**config.mk**
```make
export PLATFORM = asap7
export DESIGN_NAME = mem_bus_arbiter
export DESIGN_NICKNAME = d
export VERILOG_FILES = /design/src/rtl/mem_bus_arbiter.sv
export SDC_FILE = /design/constraint.sdc
export NUM_CORES = 1
export LEC_CHECK = 0
export BUFFER_PORTS_ARGS = -buffer_cell BUFx2_ASAP7_75t_R
export CORE_AREA = 1 1 19 19.2
export CORNER = TC
export DETAILED_ROUTE_END_ITERATION = 12
export DIE_AREA = 0 0 20 20.2
export GPL_ROUTABILITY_DRIVEN = 0
export HOLD_SLACK_MARGIN = 12.0
export PLACE_DENSITY = 0.68
export SYNTH_ARGS = -nofsm -noshare
export SYNTH_HDL_FRONTEND = slang
export SYNTH_SLANG_ARGS = --single-unit
```
**constraint.sdc**
```tcl
# times in ps, capacitances in fF
create_clock -name clk -period 335 [get_ports clk]
set_clock_uncertainty 20 [all_clocks]
set_input_delay 67 -clock clk [delete_from_list [all_inputs] [get_ports clk]]
set_output_delay 67 -clock clk [all_outputs]
set_load 2 [all_outputs]
```
**src/rtl/mem_bus_arbiter.sv**
```systemverilog
// Round-robin arbiter that shares one memory port between an instruction-fetch port and a
// data port. It checks address legality, enforces an acknowledge timeout and keeps a sticky
// bus-error flag.
module mem_bus_arbiter #(
    parameter logic [31:0] MEM_TOP = 32'h0000_FFFF,
    parameter int unsigned TIMEOUT = 16
) (
    input  logic        clk,
    input  logic        rst,
    input  logic        i_req,
    input  logic [31:0] i_addr,
    output logic        i_gnt,
    output logic        i_rvalid,
    output logic [31:0] i_rdata,
    input  logic        d_req,
    input  logic        d_we,
    input  logic [31:0] d_addr,
    input  logic [31:0] d_wdata,
    input  logic [3:0]  d_be,
    output logic        d_gnt,
    output logic        d_rvalid,
    output logic [31:0] d_rdata,
    output logic        m_req,
    output logic        m_we,
    output logic [31:0] m_addr,
    output logic [31:0] m_wdata,
    output logic [3:0]  m_be,
    input  logic        m_ack,
    input  logic [31:0] m_rdata,
    output logic        busErr,
    output logic [31:0] errAddr
);

    localparam logic [7:0] CntLast = 8'(TIMEOUT - 1);

    typedef enum logic [1:0] {StIdle, StBusy, StResp} state_e;

    state_e      state_q, state_d;
    logic [7:0]  cnt_q, cnt_d;
    logic        owner_q, owner_d;  // 1 = data port owns/served last
    logic        i_gnt_q, i_gnt_d, d_gnt_q, d_gnt_d;
    logic        i_rvalid_q, i_rvalid_d, d_rvalid_q, d_rvalid_d;
    logic [31:0] i_rdata_q, i_rdata_d, d_rdata_q, d_rdata_d;
    logic        m_req_q, m_req_d, m_we_q, m_we_d;
    logic [31:0] m_addr_q, m_addr_d, m_wdata_q, m_wdata_d;
    logic [3:0]  m_be_q, m_be_d;
    logic        bus_err_q, bus_err_d;
    logic [31:0] err_addr_q, err_addr_d;

    logic        pick_data;
    logic [31:0] gnt_addr;
    logic        gnt_illegal;
    logic        resp_en;
    logic [31:0] resp_data;
    logic        err_en;
    logic [31:0] err_at;

    always_comb begin
        state_d    = state_q;
        cnt_d      = cnt_q;
        owner_d    = owner_q;
        i_gnt_d    = 1'b0;
        d_gnt_d    = 1'b0;
        i_rvalid_d = 1'b0;
        d_rvalid_d = 1'b0;
        i_rdata_d  = i_rdata_q;
        d_rdata_d  = d_rdata_q;
        m_req_d    = m_req_q;
        m_we_d     = m_we_q;
        m_addr_d   = m_addr_q;
        m_wdata_d  = m_wdata_q;
        m_be_d     = m_be_q;
        bus_err_d  = bus_err_q;
        err_addr_d = err_addr_q;
        resp_en    = 1'b0;
        resp_data  = 32'h0;
        err_en     = 1'b0;
        err_at     = m_addr_q;

        // Data wins a tie unless it was served last.
        pick_data   = d_req && !(i_req && owner_q);
        gnt_addr    = pick_data ? d_addr : i_addr;
        gnt_illegal = (gnt_addr > MEM_TOP) || (gnt_addr[1:0] != 2'b00);

        unique case (state_q)
            StIdle: begin
                if (i_req || d_req) begin
                    owner_d   = pick_data;
                    i_gnt_d   = !pick_data;
                    d_gnt_d   = pick_data;
                    m_addr_d  = gnt_addr;
                    m_we_d    = pick_data && d_we;
                    m_wdata_d = pick_data ? d_wdata : 32'h0;
                    m_be_d    = pick_data ? d_be : 4'hF;
                    if (gnt_illegal) begin
                        state_d = StResp;
                        err_en  = 1'b1;
                        err_at  = gnt_addr;
                    end else begin
                        state_d = StBusy;
                        m_req_d = 1'b1;
                        cnt_d   = 8'h0;
                    end
                end
            end
            StBusy: begin
                cnt_d = cnt_q + 8'h1;
                if (m_ack) begin
                    m_req_d   = 1'b0;
                    resp_en   = 1'b1;
                    resp_data = m_rdata;
                    state_d   = StIdle;
                end else if (cnt_q == CntLast) begin
                    m_req_d = 1'b0;
                    resp_en = 1'b1;
                    err_en  = 1'b1;
                    state_d = StIdle;
                end
            end
            StResp: begin
                resp_en = 1'b1;
                state_d = StIdle;
            end
            default: state_d = StIdle;
        endcase

        if (resp_en) begin
            if (owner_q) begin
                d_rvalid_d = 1'b1;
                d_rdata_d  = resp_data;
            end else begin
                i_rvalid_d = 1'b1;
                i_rdata_d  = resp_data;
            end
        end

        // Only the first error address is retained until reset.
        if (err_en) begin
            bus_err_d = 1'b1;
            if (!bus_err_q) begin
                err_addr_d = err_at;
            end
        end
    end

    always_ff @(posedge clk) begin
        if (rst) begin
            state_q    <= StIdle;
            cnt_q      <= 8'h0;
            owner_q    <= 1'b0;
            i_gnt_q    <= 1'b0;
            d_gnt_q    <= 1'b0;
            i_rvalid_q <= 1'b0;
            d_rvalid_q <= 1'b0;
            i_rdata_q  <= 32'h0;
            d_rdata_q  <= 32'h0;
            m_req_q    <= 1'b0;
            m_we_q     <= 1'b0;
            m_addr_q   <= 32'h0;
            m_wdata_q  <= 32'h0;
            m_be_q     <= 4'h0;
            bus_err_q  <= 1'b0;
            err_addr_q <= 32'h0;
        end else begin
            state_q    <= state_d;
            cnt_q      <= cnt_d;
            owner_q    <= owner_d;
            i_gnt_q    <= i_gnt_d;
            d_gnt_q    <= d_gnt_d;
            i_rvalid_q <= i_rvalid_d;
            d_rvalid_q <= d_rvalid_d;
            i_rdata_q  <= i_rdata_d;
            d_rdata_q  <= d_rdata_d;
            m_req_q    <= m_req_d;
            m_we_q     <= m_we_d;
            m_addr_q   <= m_addr_d;
            m_wdata_q  <= m_wdata_d;
            m_be_q     <= m_be_d;
            bus_err_q  <= bus_err_d;
            err_addr_q <= err_addr_d;
        end
    end

    assign i_gnt    = i_gnt_q;
    assign d_gnt    = d_gnt_q;
    assign i_rvalid = i_rvalid_q;
    assign d_rvalid = d_rvalid_q;
    assign i_rdata  = i_rdata_q;
    assign d_rdata  = d_rdata_q;
    assign m_req    = m_req_q;
    assign m_we     = m_we_q;
    assign m_addr   = m_addr_q;
    assign m_wdata  = m_wdata_q;
    assign m_be     = m_be_q;
    assign busErr   = bus_err_q;
    assign errAddr  = err_addr_q;

endmodule

```
After elaboration in Yosys (flattened, before gate mapping)
Cells that the tools add are included.
W data, S select, Z words.
- flip-flop bits (word level): 182
- output and inout port bits: 171
- logic and storage cells: 78
- add/subtract/negate cells: 1
- order comparisons: 1
- equal/unequal tests: 6
- mux-type cells: 30
- bitwise logic cells: 5
- reduce and logical (&&, ||, !) cells: 19
- operators with widths (operator ; count):
    $mux W32 ; 7
    $gt A32 B16 Y1 const B ; 1
    $mux W8 ; 2
    $pmux W8 S2 ; 1
    $mux W1 ; 11
    $reduce_and A2 Y1 ; 5
    $add A8 B1 Y8 const B ; 1
    $eq A8 B4 Y1 const B ; 1
    $mux W2 ; 4
    $pmux W1 S2 ; 3
    $not A1 Y1 ; 5
    $mux W4 ; 1
    $ne A2 B2 Y1 const B ; 2
    $pmux W2 S2 ; 1
    $reduce_and A4 Y1 ; 1
    $reduce_bool A2 Y1 ; 2
    $logic_and A1 B1 Y1 ; 3
    $ne A3 B3 Y1 const B ; 1
    $reduce_and A3 Y1 ; 1
    $reduce_or A3 Y1 ; 1
    $eq A2 B1 Y1 const B ; 1
    $eq A2 B2 Y1 const B ; 1
    $logic_not A1 Y1 ; 2
    $logic_not A2 Y1 ; 1
    other kinds (2) ; 3

Logic depth before layout (Yosys ltp)
Gate-level depths: netlist of the first run.
- depth in word-level cells: 10
- mapped depth: 10
- gate-level depth less buffers: 7

Worst setup path after synthesis of the first run
OpenSTA, ideal clock, no wires.
- kind: flip-flop to flip-flop
- start: register owner_q
- end: register err_addr_q[20] (netlist: errAddr[20])
- setup time: 21.1 ps
- arrival: 330.5 ps
- slack: -36.6 ps
- stages on the path, launching flop included: 11
- clock period less this slack: 371.6 ps
- cell sequence: DFFHQNx1 INVx3 AO21x1 BUFx6f AO21x2 OR4x2 OA21x2 BUFx6f BUFx12f OA21x2 OAI21x1
- longest elaborated chain between the ends: 10
- ends and longest elaborated chain (element ; line ; text):
    start, declared ; 40 ; logic owner_q, owner_d;
    start signal, assigned ; 167 ; owner_q <= owner_d;
    $logic_and A1 B1 Y1 (*) ; 81 ; pick_data = d_req && !(i_req && owner_q);
    $logic_not A1 Y1 (*) ; 81 ;
    $logic_and A1 B1 Y1 (*) ; 81 ;
    $mux W32 (*) ; 82 ; gnt_addr = pick_data ? d_addr : i_addr;
    $gt A32 B16 Y1 / $reduce_bool A2 Y1 (equally long branches) ; 83 ; gnt_illegal = (gnt_addr > MEM_TOP) || (gnt_addr[1:0] != 2'b00);
    $logic_or A1 B1 Y1 ; 83 ;
    $mux W1 ; 95 ; if (gnt_illegal) begin
    $mux W1 ; 87 ; if (i_req || d_req) begin
    $pmux W1 S2 ; 85 ; unique case (state_q)
    $reduce_and A2 Y1 (no line) ; -- ;
    end signal, assigned ; 180 ; err_addr_q <= err_addr_d;
    end, declared ; 48 ; logic [31:0] err_addr_q, err_addr_d;
Every way passes the cells marked *; elsewhere a longest branch is shown, timed or not.
A chain may end at the register's enable or synchronous reset.

Final worst setup path of the first run
- start: register owner_q
- end: register err_addr_q[23] (netlist: errAddr[23])
The elaborated chain is that of the path after synthesis.

==> impl_results.md, run 1 <==
- Drt pass-1 iters: 3
- Final ANT Viol Nets: 0
- Hold Vio Cnt, Final: 0
- Final #Nets: between 1,500 and 2,000
- R2R cell count: 8
- Synth unique cells: 33
- First-pass GRT wire length: ~5100 um
- Post-synthesis cell area: 127.0 um^2
- R2r startpoint: owner_q
- Maximum vdd drop: 0.003504 V
- Clock transition at path regs: roughly 18 ps
- Num CTS Buffers: 17
- Adder-Cell Fraction of Synth Area: 0%
- Net Count, Synth: about 1,200
- Cell area after layout: 168.5 um^2
- Setup-failing EPs final: 50
- Total Power: 1558 uW
- Initial core utilization: 39.16%
- Root buf cell: BUFx4
- IO Count: 309
- Post-synth ARST share: 0%
- Dpl cell area: 154.7 um^2
- Leak: 0.1670 uW
- Area growth from synthesis to layout: 32.70%
- Critical path class: reg2reg
- M2 WL: between 1000 and 1500 um
- Die ar.: 404.0 um^2
- Final setup TNS: -715.9 ps
- R2r endpoint: errAddr[23]
- Failing checks: negative setup slack
- Xor/xnor share of the synthesized area: 0.1263%
- Simple-gate share of the synthesized area: 23.87%
- Core Box Area: between 300 and 400 um^2
- Via/cell ratio: ~6.8
- Power Dens Cells: 9247 nW/um^2
- DP Worst Slack: -50.35 ps
- Total GRT Usage: 9.688%
- Fraction of layout cells with a size suffix above 1: between 40 and 50%
- HPWL Detailed: 2359 um
- Top FF cell, synth: DFFHQNx1
- Actual slew at the worst max-slew pin: 161.8 ps
- Post-synthesis register bit count: 182
- CP startpoint: owner_q
- Worst skew pair latency: 86 ps
- Combinational family with the most area after synthesis: simple AND/OR/NAND/NOR gates
- Antenna cells: 0
- Worst-case clock buffer depth: 2
- Max Slew Vio Count: 0
- Hold crit path type: in2reg
- Post-Route WL: 3353 um
- Crit end category: flip-flop
- Seq/Total Area, Yosys: between 40% and 50%
- Crit path to: errAddr[23]
- CP required: a little under 400 ps
- DIE HEIGHT: 20.20 um
- M3 WL post-DR: 1557 um
- Avg WL per Cell: 2.070 um
- Worst slew margin: 49.43%
- Max Cap Violations: 0
- Vias in the first global route: roughly 10,000
- Crit start category: flip-flop
- Status: complete, but fails checks
- Compound-cell area share of the yosys netlist: 22.35%
- Cells after Synth: 1,059
- IO Port Bufs: about 300
- Core Rows: 67
- Via count: 10,935
- Final Critical Period: 353.7 ps
- CTS tree: built
- Flop-to-flop setup slack: -19 ps
- Global route overflow: 0
- F_max: 2.827 GHz
- M4 wire length: slightly below 400 um
- Iter 0 DRT Violations: 267
- Final worst-path cycle share: 105.6%
- Setup WS post-layout: -18.68 ps
- Mean Syn Cell Area: 0.1199 um^2
- H-tree depth: 4
- Residual DRC: 0
- RSZ-0062 raised after global routing: true
- Critical path fanouts, max: 8
- Die width: 20 um
- Largest net degree at the start of global routing: 65
- CP arrival: between 400 and 500 ps
- Synth warn: 1
- Clock sink total: between 150 and 200
-- kinds of logic after synthesis --
group           Yosys count
buf+inv                 275
simple gates            342
xor+xnor                  1
flops                   182
compound gates          259
-- timing repair --
item	CTS	global route
gates cloned	2	6
pin swaps	14	15
endpoints found under the hold margin	99	6
gates resized for setup	3	26
hold buffers	69	6
endpoints found under the setup margin	103	85
setup buffers	7	3
-- registers in the layout, indices dropped and copies added (netlist names) --
signal	flops
m_addr	32
errAddr	32
cnt_q	8
i_rvalid	1
state_q	2
m_we	1
i_rdata	32
m_req	1
owner_q	1
d_gnt	1
busErr	1
m_wdata	32
d_rdata	32
d_rvalid	1
m_be	4
i_gnt	1
-- cell type report --
| type | count | area [um^2] |
|---|---|---|
| fill | 1712 | 155.8 |
| multi-input combinational | 603 | 59.19 |
| sequential | 182 | 53.07 |
| timing repair buffer | 476 | 37.95 |
| inverter | 194 | 8.588 |
| clock buffer | 21 | 4.155 |
| tap | 134 | 3.907 |
| clock inverter | 10 | 1.648 |
-- per-layer routing --
layer,part of all wire (%),track usage [%],vias up
M5,4.5,2.983,0
M6,0,0,0
M7,0,0,-
M2,37,21.54,5702
M3,46,18.85,751
M1,-,-,4301
M4,12,4.024,181
-- critical path, stage by stage, from the launching register on --
cell	delay, ps
DFFHQNx1	64
BUFx6f	27
OA211x2	31
AO21x2	31
OR5x1	57
OA21x2	39
BUFx6f	26
OR3x1	30
OAI21x1	10
-- metrics by stage --
step / util, % / hold slack (ps) / cells
final: 51.96 / 15.82 / 1620
after global placement: 47.70 / 38.27 / 1496
after floorplan: - / 36.38 / 1059
after CTS: 51.31 / 12.20 / 1605
after detailed placement: 47.70 / 37.80 / 1496
after global routing: 51.96 / 12.01 / 1620
-- layout by cell type (no fill, tap or decap), types with 2 or more instances in the layout --
cell | synthesis | routed
AO21x2 | 2 | 6
BUFx3 | 2 | 63
OR4x1 | 6 | 6
OA21x2 | 17 | 18
OA211x2 | 45 | 45
OR5x1 | 4 | 4
BUFx10 | 0 | 16
AO221x1 | 4 | 4
AOI211x1 | 4 | 4
BUFx4f | 4 | 5
NOR2x1 | 30 | 29
AND2x2 | 141 | 139
INVx3 | 2 | 4
BUFx6f | 3 | 25
OR3x1 | 32 | 32
AND2x4 | 0 | 2
BUFx12f | 1 | 2
DFFHQNx1 | 182 | 182
INVx1 | 192 | 191
AOI21x1 | 21 | 21
AO211x2 | 2 | 2
AO33x2 | 2 | 2
OAI21x1 | 22 | 22
OAI22x1 | 10 | 10
AO21x1 | 85 | 81
AO32x1 | 45 | 45
INVx5 | 0 | 5
OR2x2 | 4 | 4
AND4x1 | 2 | 2
AND3x1 | 70 | 70
CKINVDCx5p33 | 0 | 2
NAND2x1 | 50 | 50
BUFx2 | 71 | 383
-- synth_stat cells, types with 2 or more instances --
cell | instances | share of area (%)
AO33x2 | 2 | 0.23
NAND2x1 | 50 | 3.4
OR5x1 | 4 | 0.37
INVx1 | 192 | 6.6
NOR2x1 | 30 | 2.1
AO21x2 | 2 | 0.16
AO221x1 | 4 | 0.46
OR2x2 | 4 | 0.28
OAI22x1 | 10 | 1.1
AO21x1 | 85 | 5.9
BUFx3 | 2 | 0.14
AND3x1 | 70 | 4.8
OA211x2 | 45 | 4.1
AOI211x1 | 4 | 0.55
INVx3 | 2 | 0.11
AO32x1 | 45 | 4.1
BUFx2 | 71 | 4.1
OAI21x1 | 22 | 2.0
BUFx4f | 4 | 0.37
OA21x2 | 17 | 1.4
DFFHQNx1 | 182 | 42
AND2x2 | 141 | 9.7
AOI21x1 | 21 | 1.9
OR4x1 | 6 | 0.48
AND4x1 | 2 | 0.16
BUFx6f | 3 | 0.34
AO211x2 | 2 | 0.37
OR3x1 | 32 | 2.2
-- power breakdown --
part	switching [uW]	total, uW	internal (uW)
logic	165	323	158
registers	16.7	702	685
clock network	261	533	273
total	442	1560	1120
-- how the worst min path moves through the flow --
stage	slack, ps	cells after the start	end	start
after floorplan	36	1	errAddr[0]	errAddr[0]
after global placement	38	1	errAddr[31]	errAddr[31]
after detailed placement	38	1	errAddr[29]	errAddr[29]
after CTS	12	4	d_rdata[25]	m_rdata[25]
after global routing	12	4	m_wdata[29]	d_wdata[29]
final	16	5	m_be[0]	d_be[0]
Note: power is estimated with default switching activity, not from simulation.
==> run 2, diff against run 1 <==
--- a/config.mk
+++ b/config.mk
@@ -12,7 +12,7 @@
 export DIE_AREA = 0 0 20 20.2
 export GPL_ROUTABILITY_DRIVEN = 0
 export HOLD_SLACK_MARGIN = 12.0
-export PLACE_DENSITY = 0.68
+export PLACE_DENSITY = 0.7
 export SYNTH_ARGS = -nofsm -noshare
 export SYNTH_HDL_FRONTEND = slang
 export SYNTH_SLANG_ARGS = --single-unit
==> impl_results.md, run 2 (synthesized netlist as in run 1, its figures left out) <==
- Status: complete, but fails checks
- Failing checks: negative setup slack
- M4 wire length: 404 um (+1.8%)
- Fillers: 1,645 (-3.9%)
- Root buf cell: BUFx4
- R2r startpoint: owner_q
- M3 WL post-DR: 1484 um (-4.7%)
- HPWL Detailed: 2364 um (+0.21%)
- Hold crit path type: in2reg
- Worst-case clock buffer depth: 2 (unchanged)
- Crit start category: flip-flop
- Global route overflow: 0 (unchanged)
- Dpl cell area: 155.0 um^2 (+0.19%)
- CP arrival: 403 ps (about the same)
- Largest net degree at the start of global routing: 72 (+11%)
- Initial core utilization: 39.16% (unchanged)
- Setup WS post-layout: -22.64 ps (-3.963 ps)
- Max Cap Violations: 0 (unchanged)
- Sw Pwr: 441.8 uW (about the same)
- Via/cell ratio: 6.757 (about the same)
- Antenna cells: 0 (unchanged)
- R2r endpoint: errAddr[1]
- Final #Nets: 1,603 (-0.56%)
- Clock transition at path regs: 18 ps (about the same)
- Hold Vio Cnt, Final: 0 (unchanged)
- Worst slew margin: 49.39% (about the same)
- Grt M3 use: 18.38% (-0.48 points)
- Power Dens Cells: 9639 nW/um^2 (+4.2%)
- CTS tree: built
- Reg power frac: 43.3% (-1.7 points)
- Num CTS Buffers: 17 (unchanged)
- Residual DRC: 0 (unchanged)
- Clk network pwr share: 37.1% (+2.9 points)
- FF/Latch Area: 53.07 um^2 (unchanged)
- Max Slew Vio Count: 0 (unchanged)
- Critical path fanouts, max: 6 (-2)
- Clock sink total: 182 (unchanged)
- IO Port Bufs: 308 (unchanged)
- Most common library cell in the layout ignoring fill and taps: BUFx2
- Multi-input logic area: 59.15 um^2 (about the same)
- Maximum vdd drop: 0.004883 V (+39%)
- Total GRT Usage: 9.787% (+0.099 points)
- Actual slew at the worst max-slew pin: 162.0 ps (+0.1421 ps)
- DIE HEIGHT: 20.20 um (unchanged)
- Final core utilization: 51.84% (-0.12 points)
- Setup-failing EPs final: 40 (-20%)
- Busiest grt layer: M2
- F_max: 2.796 GHz (-1.1%)
- Final ANT Viol Nets: 0 (unchanged)
- Final Critical Period: 357.6 ps (+3.963 ps)
- Drt pass-1 iters: 4 (+1)
- Switching Fraction: 27.26% (-1.1 points)
- # placed instances: 1,500 (+0.27%)
- Core Box Area: 324.3 um^2 (unchanged)
- Final worst-path cycle share: 106.8% (+1.2 points)
- IO Count: 309 (unchanged)
- M2 Usage GRT: 22.49% (+0.95 points)
- Worst Hold Depth: 5 (unchanged)
- Critical path class: reg2reg
- DP Worst Slack: -51.98 ps (-1.627 ps)
- Die width: 20 um (unchanged)
- HP Start: d_be[1]
- Fraction of layout cells with a size suffix above 1: 48.75% (-0.51 points)
- Iter 0 DRT Violations: 257 (-3.7%)
- Final setup TNS: -651.0 ps (+64.81 ps)
- Cell area after layout: 168.1 um^2 (-0.23%)
- Die ar.: 404.0 um^2 (unchanged)
- RSZ-0062 raised after global routing: true
- Via count: 10,885 (-0.46%)
- M2 WL: 1291 um (+3.7%)
- R2R cell count: 10 (+2)
- CP required: 381 ps (-5 ps)
- Int Power: 1179 uW (+5.6%)
- Flop-to-flop setup slack: -23 ps (-4 ps)
- Area growth from synthesis to layout: 32.39%
- Combinational power share: 19.6% (-1.1 points)
- Fin cells: 1,611 (-0.56%)
- Crit end category: flip-flop
- Commonest non-fill, non-tap cells in the layout: BUFx2, INVx1, DFFHQNx1
- Vias in the first global route: 9,979 (-0.46%)
- GR Util M4: 4.426% (+0.40 points)
- Worst Hold End: m_be[1]
- Post-Route WL: 3328 um (-0.75%)
- Avg WL per Cell: 2.066 um (-0.19%)
- Leak: 0.1669 uW (about the same)
- First-pass GRT wire length: 5103 um (+0.83%)
- H-tree depth: 4 (unchanged)
- Worst skew pair latency: 85 ps (about the same)
- Core Rows: 67 (unchanged)
==> run 2: cell types whose count changed in the layout (fill, tap and decap cells not counted), moves of 3 or more <==
cell	change
BUFx2	-4
INVx5	-4
AO21x1	+3
AO21x2	-3
==> run 2: how the worst max path moves through the flow <==
stage	depth (start not counted)	to	start	slack (ps)
3_3_place_gp	10	errAddr[11]	d_req	-47
4_1_cts	10	errAddr[31]	owner_q	-21
6_report	10	errAddr[1]	owner_q	-23
2_1_floorplan	10	errAddr[20]	owner_q	-33
5_1_grt	10	errAddr[31]	owner_q	-32
3_5_place_dp	10	errAddr[8]	d_req	-52
==> run 2: layer usage <==
metal	vias to the layer above	part of all wire, %
M7	-	0
M1	4283	-
M3	749	45
M5	0	4.4
M2	5682	39
M4	171	12
M6	0	0
==> run 2: through the flow <==
step	power (uW)	hold slack, ps
after floorplan	921.5	36.38
after global placement	1021	38.44
after detailed placement	1022	38.58
after CTS	1626	13.85
after global routing	1659	12.47
final	1621	16.85
==> run 2: area by class of cell <==
type	instances	share of cell area, %
well taps	134	2.324
inverters	194	5.117
clock inverters	7	0.7111
repair buffers	467	21.98
flip-flops and latches	182	31.57
clock buffers	24	3.113
multi-input cells	603	35.18
==> run 2: critical path, stage by stage, from the launching register on <==
cell      delay, ps
DFFHQNx1         54
BUFx6f           24
INVx4             9
AO21x2           28
BUFx6f           21
AOI21x1           9
OR4x1            52
BUFx3            28
OA21x2           31
OA211x2          42
AOI211x1         14
==> run 2: repair_timing <==
item	in CTS	in global routing
pin swaps	20	7
hold endpoints to repair	102	1
setup endpoints to repair	45	53
hold buffers	70	1
setup buffers	6	0
cloned	2	1
gates resized for setup	15	6
==> run 2: power by group through the flow <==
stage | clock network (uW) | registers (uW) | logic [uW]
2_1_floorplan | 0 | 723 | 199
6_report | 601 | 701 | 318
4_1_cts | 606 | 702 | 318
5_1_grt | 624 | 702 | 334
3_5_place_dp | 0 | 725 | 297
3_3_place_gp | 0 | 725 | 296
==> run 3, diff against run 2 <==
--- a/config.mk
+++ b/config.mk
@@ -13,6 +13,7 @@
 export GPL_ROUTABILITY_DRIVEN = 0
 export HOLD_SLACK_MARGIN = 12.0
 export PLACE_DENSITY = 0.7
+export SKIP_LAST_GASP = 1
 export SYNTH_ARGS = -nofsm -noshare
 export SYNTH_HDL_FRONTEND = slang
 export SYNTH_SLANG_ARGS = --single-unit
==> impl_results.md, run 3 (synthesized netlist as in run 1, its figures left out) <==
- Fraction of layout cells with a size suffix above 1: 48.75% (unchanged)
- Worst skew pair latency: 85 ps (about the same)
- Power Dens Cells: 9639 nW/um^2 (about the same)
- CP arrival: 404 ps (about the same)
- Worst Hold End: m_addr[2]
- Post-Route WL: 3326 um (about the same)
- Hold crit path type: in2reg
- Global route overflow: 0 (unchanged)
- Total GRT Usage: 9.787% (unchanged)
- Failing checks: negative setup slack
- Critical path class: reg2reg
- Area growth from synthesis to layout: 32.39% (unchanged)
- Vias in the first global route: 9,976 (-0.030%)
- Clock transition at path regs: 17 ps (about the same)
- F_max: 2.795 GHz (about the same)
- Drt pass-1 iters: 4 (unchanged)
- R2r startpoint: owner_q
- Worst Hold Depth: 3 (-2)
- Die ar.: 404.0 um^2 (unchanged)
- Core Rows: 67 (unchanged)
- CTS tree: built
- Num CTS Buffers: 17 (unchanged)
- DIE HEIGHT: 20.20 um (unchanged)
- Final ANT Viol Nets: 0 (unchanged)
- Commonest non-fill, non-tap cells in the layout: BUFx2, INVx1, DFFHQNx1
- Core Box Area: 324.3 um^2 (unchanged)
- Final setup TNS: -682.3 ps (-31.22 ps)
- Crit end category: flip-flop
- R2r endpoint: errAddr[1]
- Flop-to-flop setup slack: -23 ps (about the same)
- Via count: 10,836 (-0.45%)
- Worst-case clock buffer depth: 2 (unchanged)
- First-pass GRT wire length: 5103 um (unchanged)
- Final #Nets: 1,603 (unchanged)
- Status: complete, but fails checks
- Setup-failing EPs final: 41 (+2.5%)
- HPWL Detailed: 2364 um (unchanged)
- CP required: 381 ps (about the same)
- Crit start category: flip-flop
- Setup WS post-layout: -22.82 ps (-0.1742 ps)
- Max Cap Violations: 0 (unchanged)
- Total Power: 1621 uW (about the same)
- Worst slew margin: 50.09% (+0.70 points)
- Die width: 20 um (unchanged)
- Residual DRC: 0 (unchanged)
- Critical path fanouts, max: 6 (unchanged)
- Fillers: 1,645 (unchanged)
- Clock sink total: 182 (unchanged)
- Final core utilization: 51.84% (unchanged)
- Via/cell ratio: 6.726 (-0.45%)
- Most common library cell in the layout ignoring fill and taps: BUFx2
- Iter 0 DRT Violations: 288 (+12%)
- Multi-input logic area: 59.15 um^2 (unchanged)
- Antenna cells: 0 (unchanged)
- Leak: 0.1670 uW (about the same)
- Root buf cell: BUFx4
- Final worst-path cycle share: 106.8% (about the same)
- Largest net degree at the start of global routing: 72 (unchanged)
- Maximum vdd drop: 0.004882 V (about the same)
- Hold Vio Cnt, Final: 0 (unchanged)
- IO Port Bufs: 308 (unchanged)
- Initial core utilization: 39.16% (unchanged)
- R2R cell count: 10 (unchanged)
- Avg WL per Cell: 2.065 um (about the same)
- FF/Latch Area: 53.07 um^2 (unchanged)
- DP Worst Slack: -51.98 ps (unchanged)
- Actual slew at the worst max-slew pin: 159.7 ps (-2.250 ps)
- RSZ-0062 raised after global routing: true
- H-tree depth: 4 (unchanged)
- Final Critical Period: 357.8 ps (+0.1742 ps)
- Max Slew Vio Count: 0 (unchanged)
- HP Start: i_addr[2]
- IO Count: 309 (unchanged)
run 3: worst max path at each step:
stage / slack (ps) / depth (start not counted) / to / from
2_1_floorplan: -33 / 10 / errAddr[20] / owner_q
3_3_place_gp: -47 / 10 / errAddr[11] / d_req
3_5_place_dp: -52 / 10 / errAddr[8] / d_req
4_1_cts: -21 / 10 / errAddr[31] / owner_q
5_1_grt: -32 / 10 / errAddr[31] / owner_q
6_report: -23 / 10 / errAddr[1] / owner_q
run 3: through the flow:
step	area [um^2]	instances	hold slack, ps
after CTS	167.7	1609	13.85
after detailed placement	155.0	1500	38.58
after global placement	155.0	1500	38.44
after global routing	168.1	1611	12.47
final	168.1	1611	16.99
after floorplan	127.4	1059	36.38
run 3: worst max-delay path: stages (launching register included):
cell      delay [ps]
DFFHQNx1          54
BUFx6f            24
INVx4              9
AO21x2            28
BUFx6f            21
AOI21x1            9
OR4x1             53
BUFx3             28
OA21x2            31
OA211x2           42
AOI211x1          14
run 3: routing by layer:
metal | track usage (%) | up-vias | wire (um)
M1 | - | 4283 | -
M2 | 22.50 | 5635 | 1290
M3 | 18.37 | 752 | 1477
M4 | 4.426 | 166 | 412
M5 | 2.701 | 0 | 145
M6 | 0 | 0 | 0
M7 | 0 | - | 0
run 3: repair_timing:
item / in CTS / in global routing
endpoints found under the setup margin: 45 / 53
hold buffers: 70 / 1
gates cloned: 2 / 1
setup buffers: 6 / 0
pin swaps: 16 / 6
endpoints found under the hold margin: 102 / 1
resized for setup: 13 / 8
run 3: report_power, final:
| group | switching, uW | leakage, uW | internal (uW) |
|---|---|---|---|
| registers | 16.5 | 0.0404 | 685 |
| logic | 165 | 0.118 | 154 |
| clock network | 261 | 0.00890 | 340 |
| total | 442 | 0.167 | 1180 |
run 3: cell type report:
type / count / area share, %
repair buffers: 467 / 21.98
inverters: 194 / 5.117
clock inverters: 7 / 0.7111
multi-input cells: 603 / 35.18
clock buffers: 24 / 3.113
flip-flops and latches: 182 / 31.57
well taps: 134 / 2.324
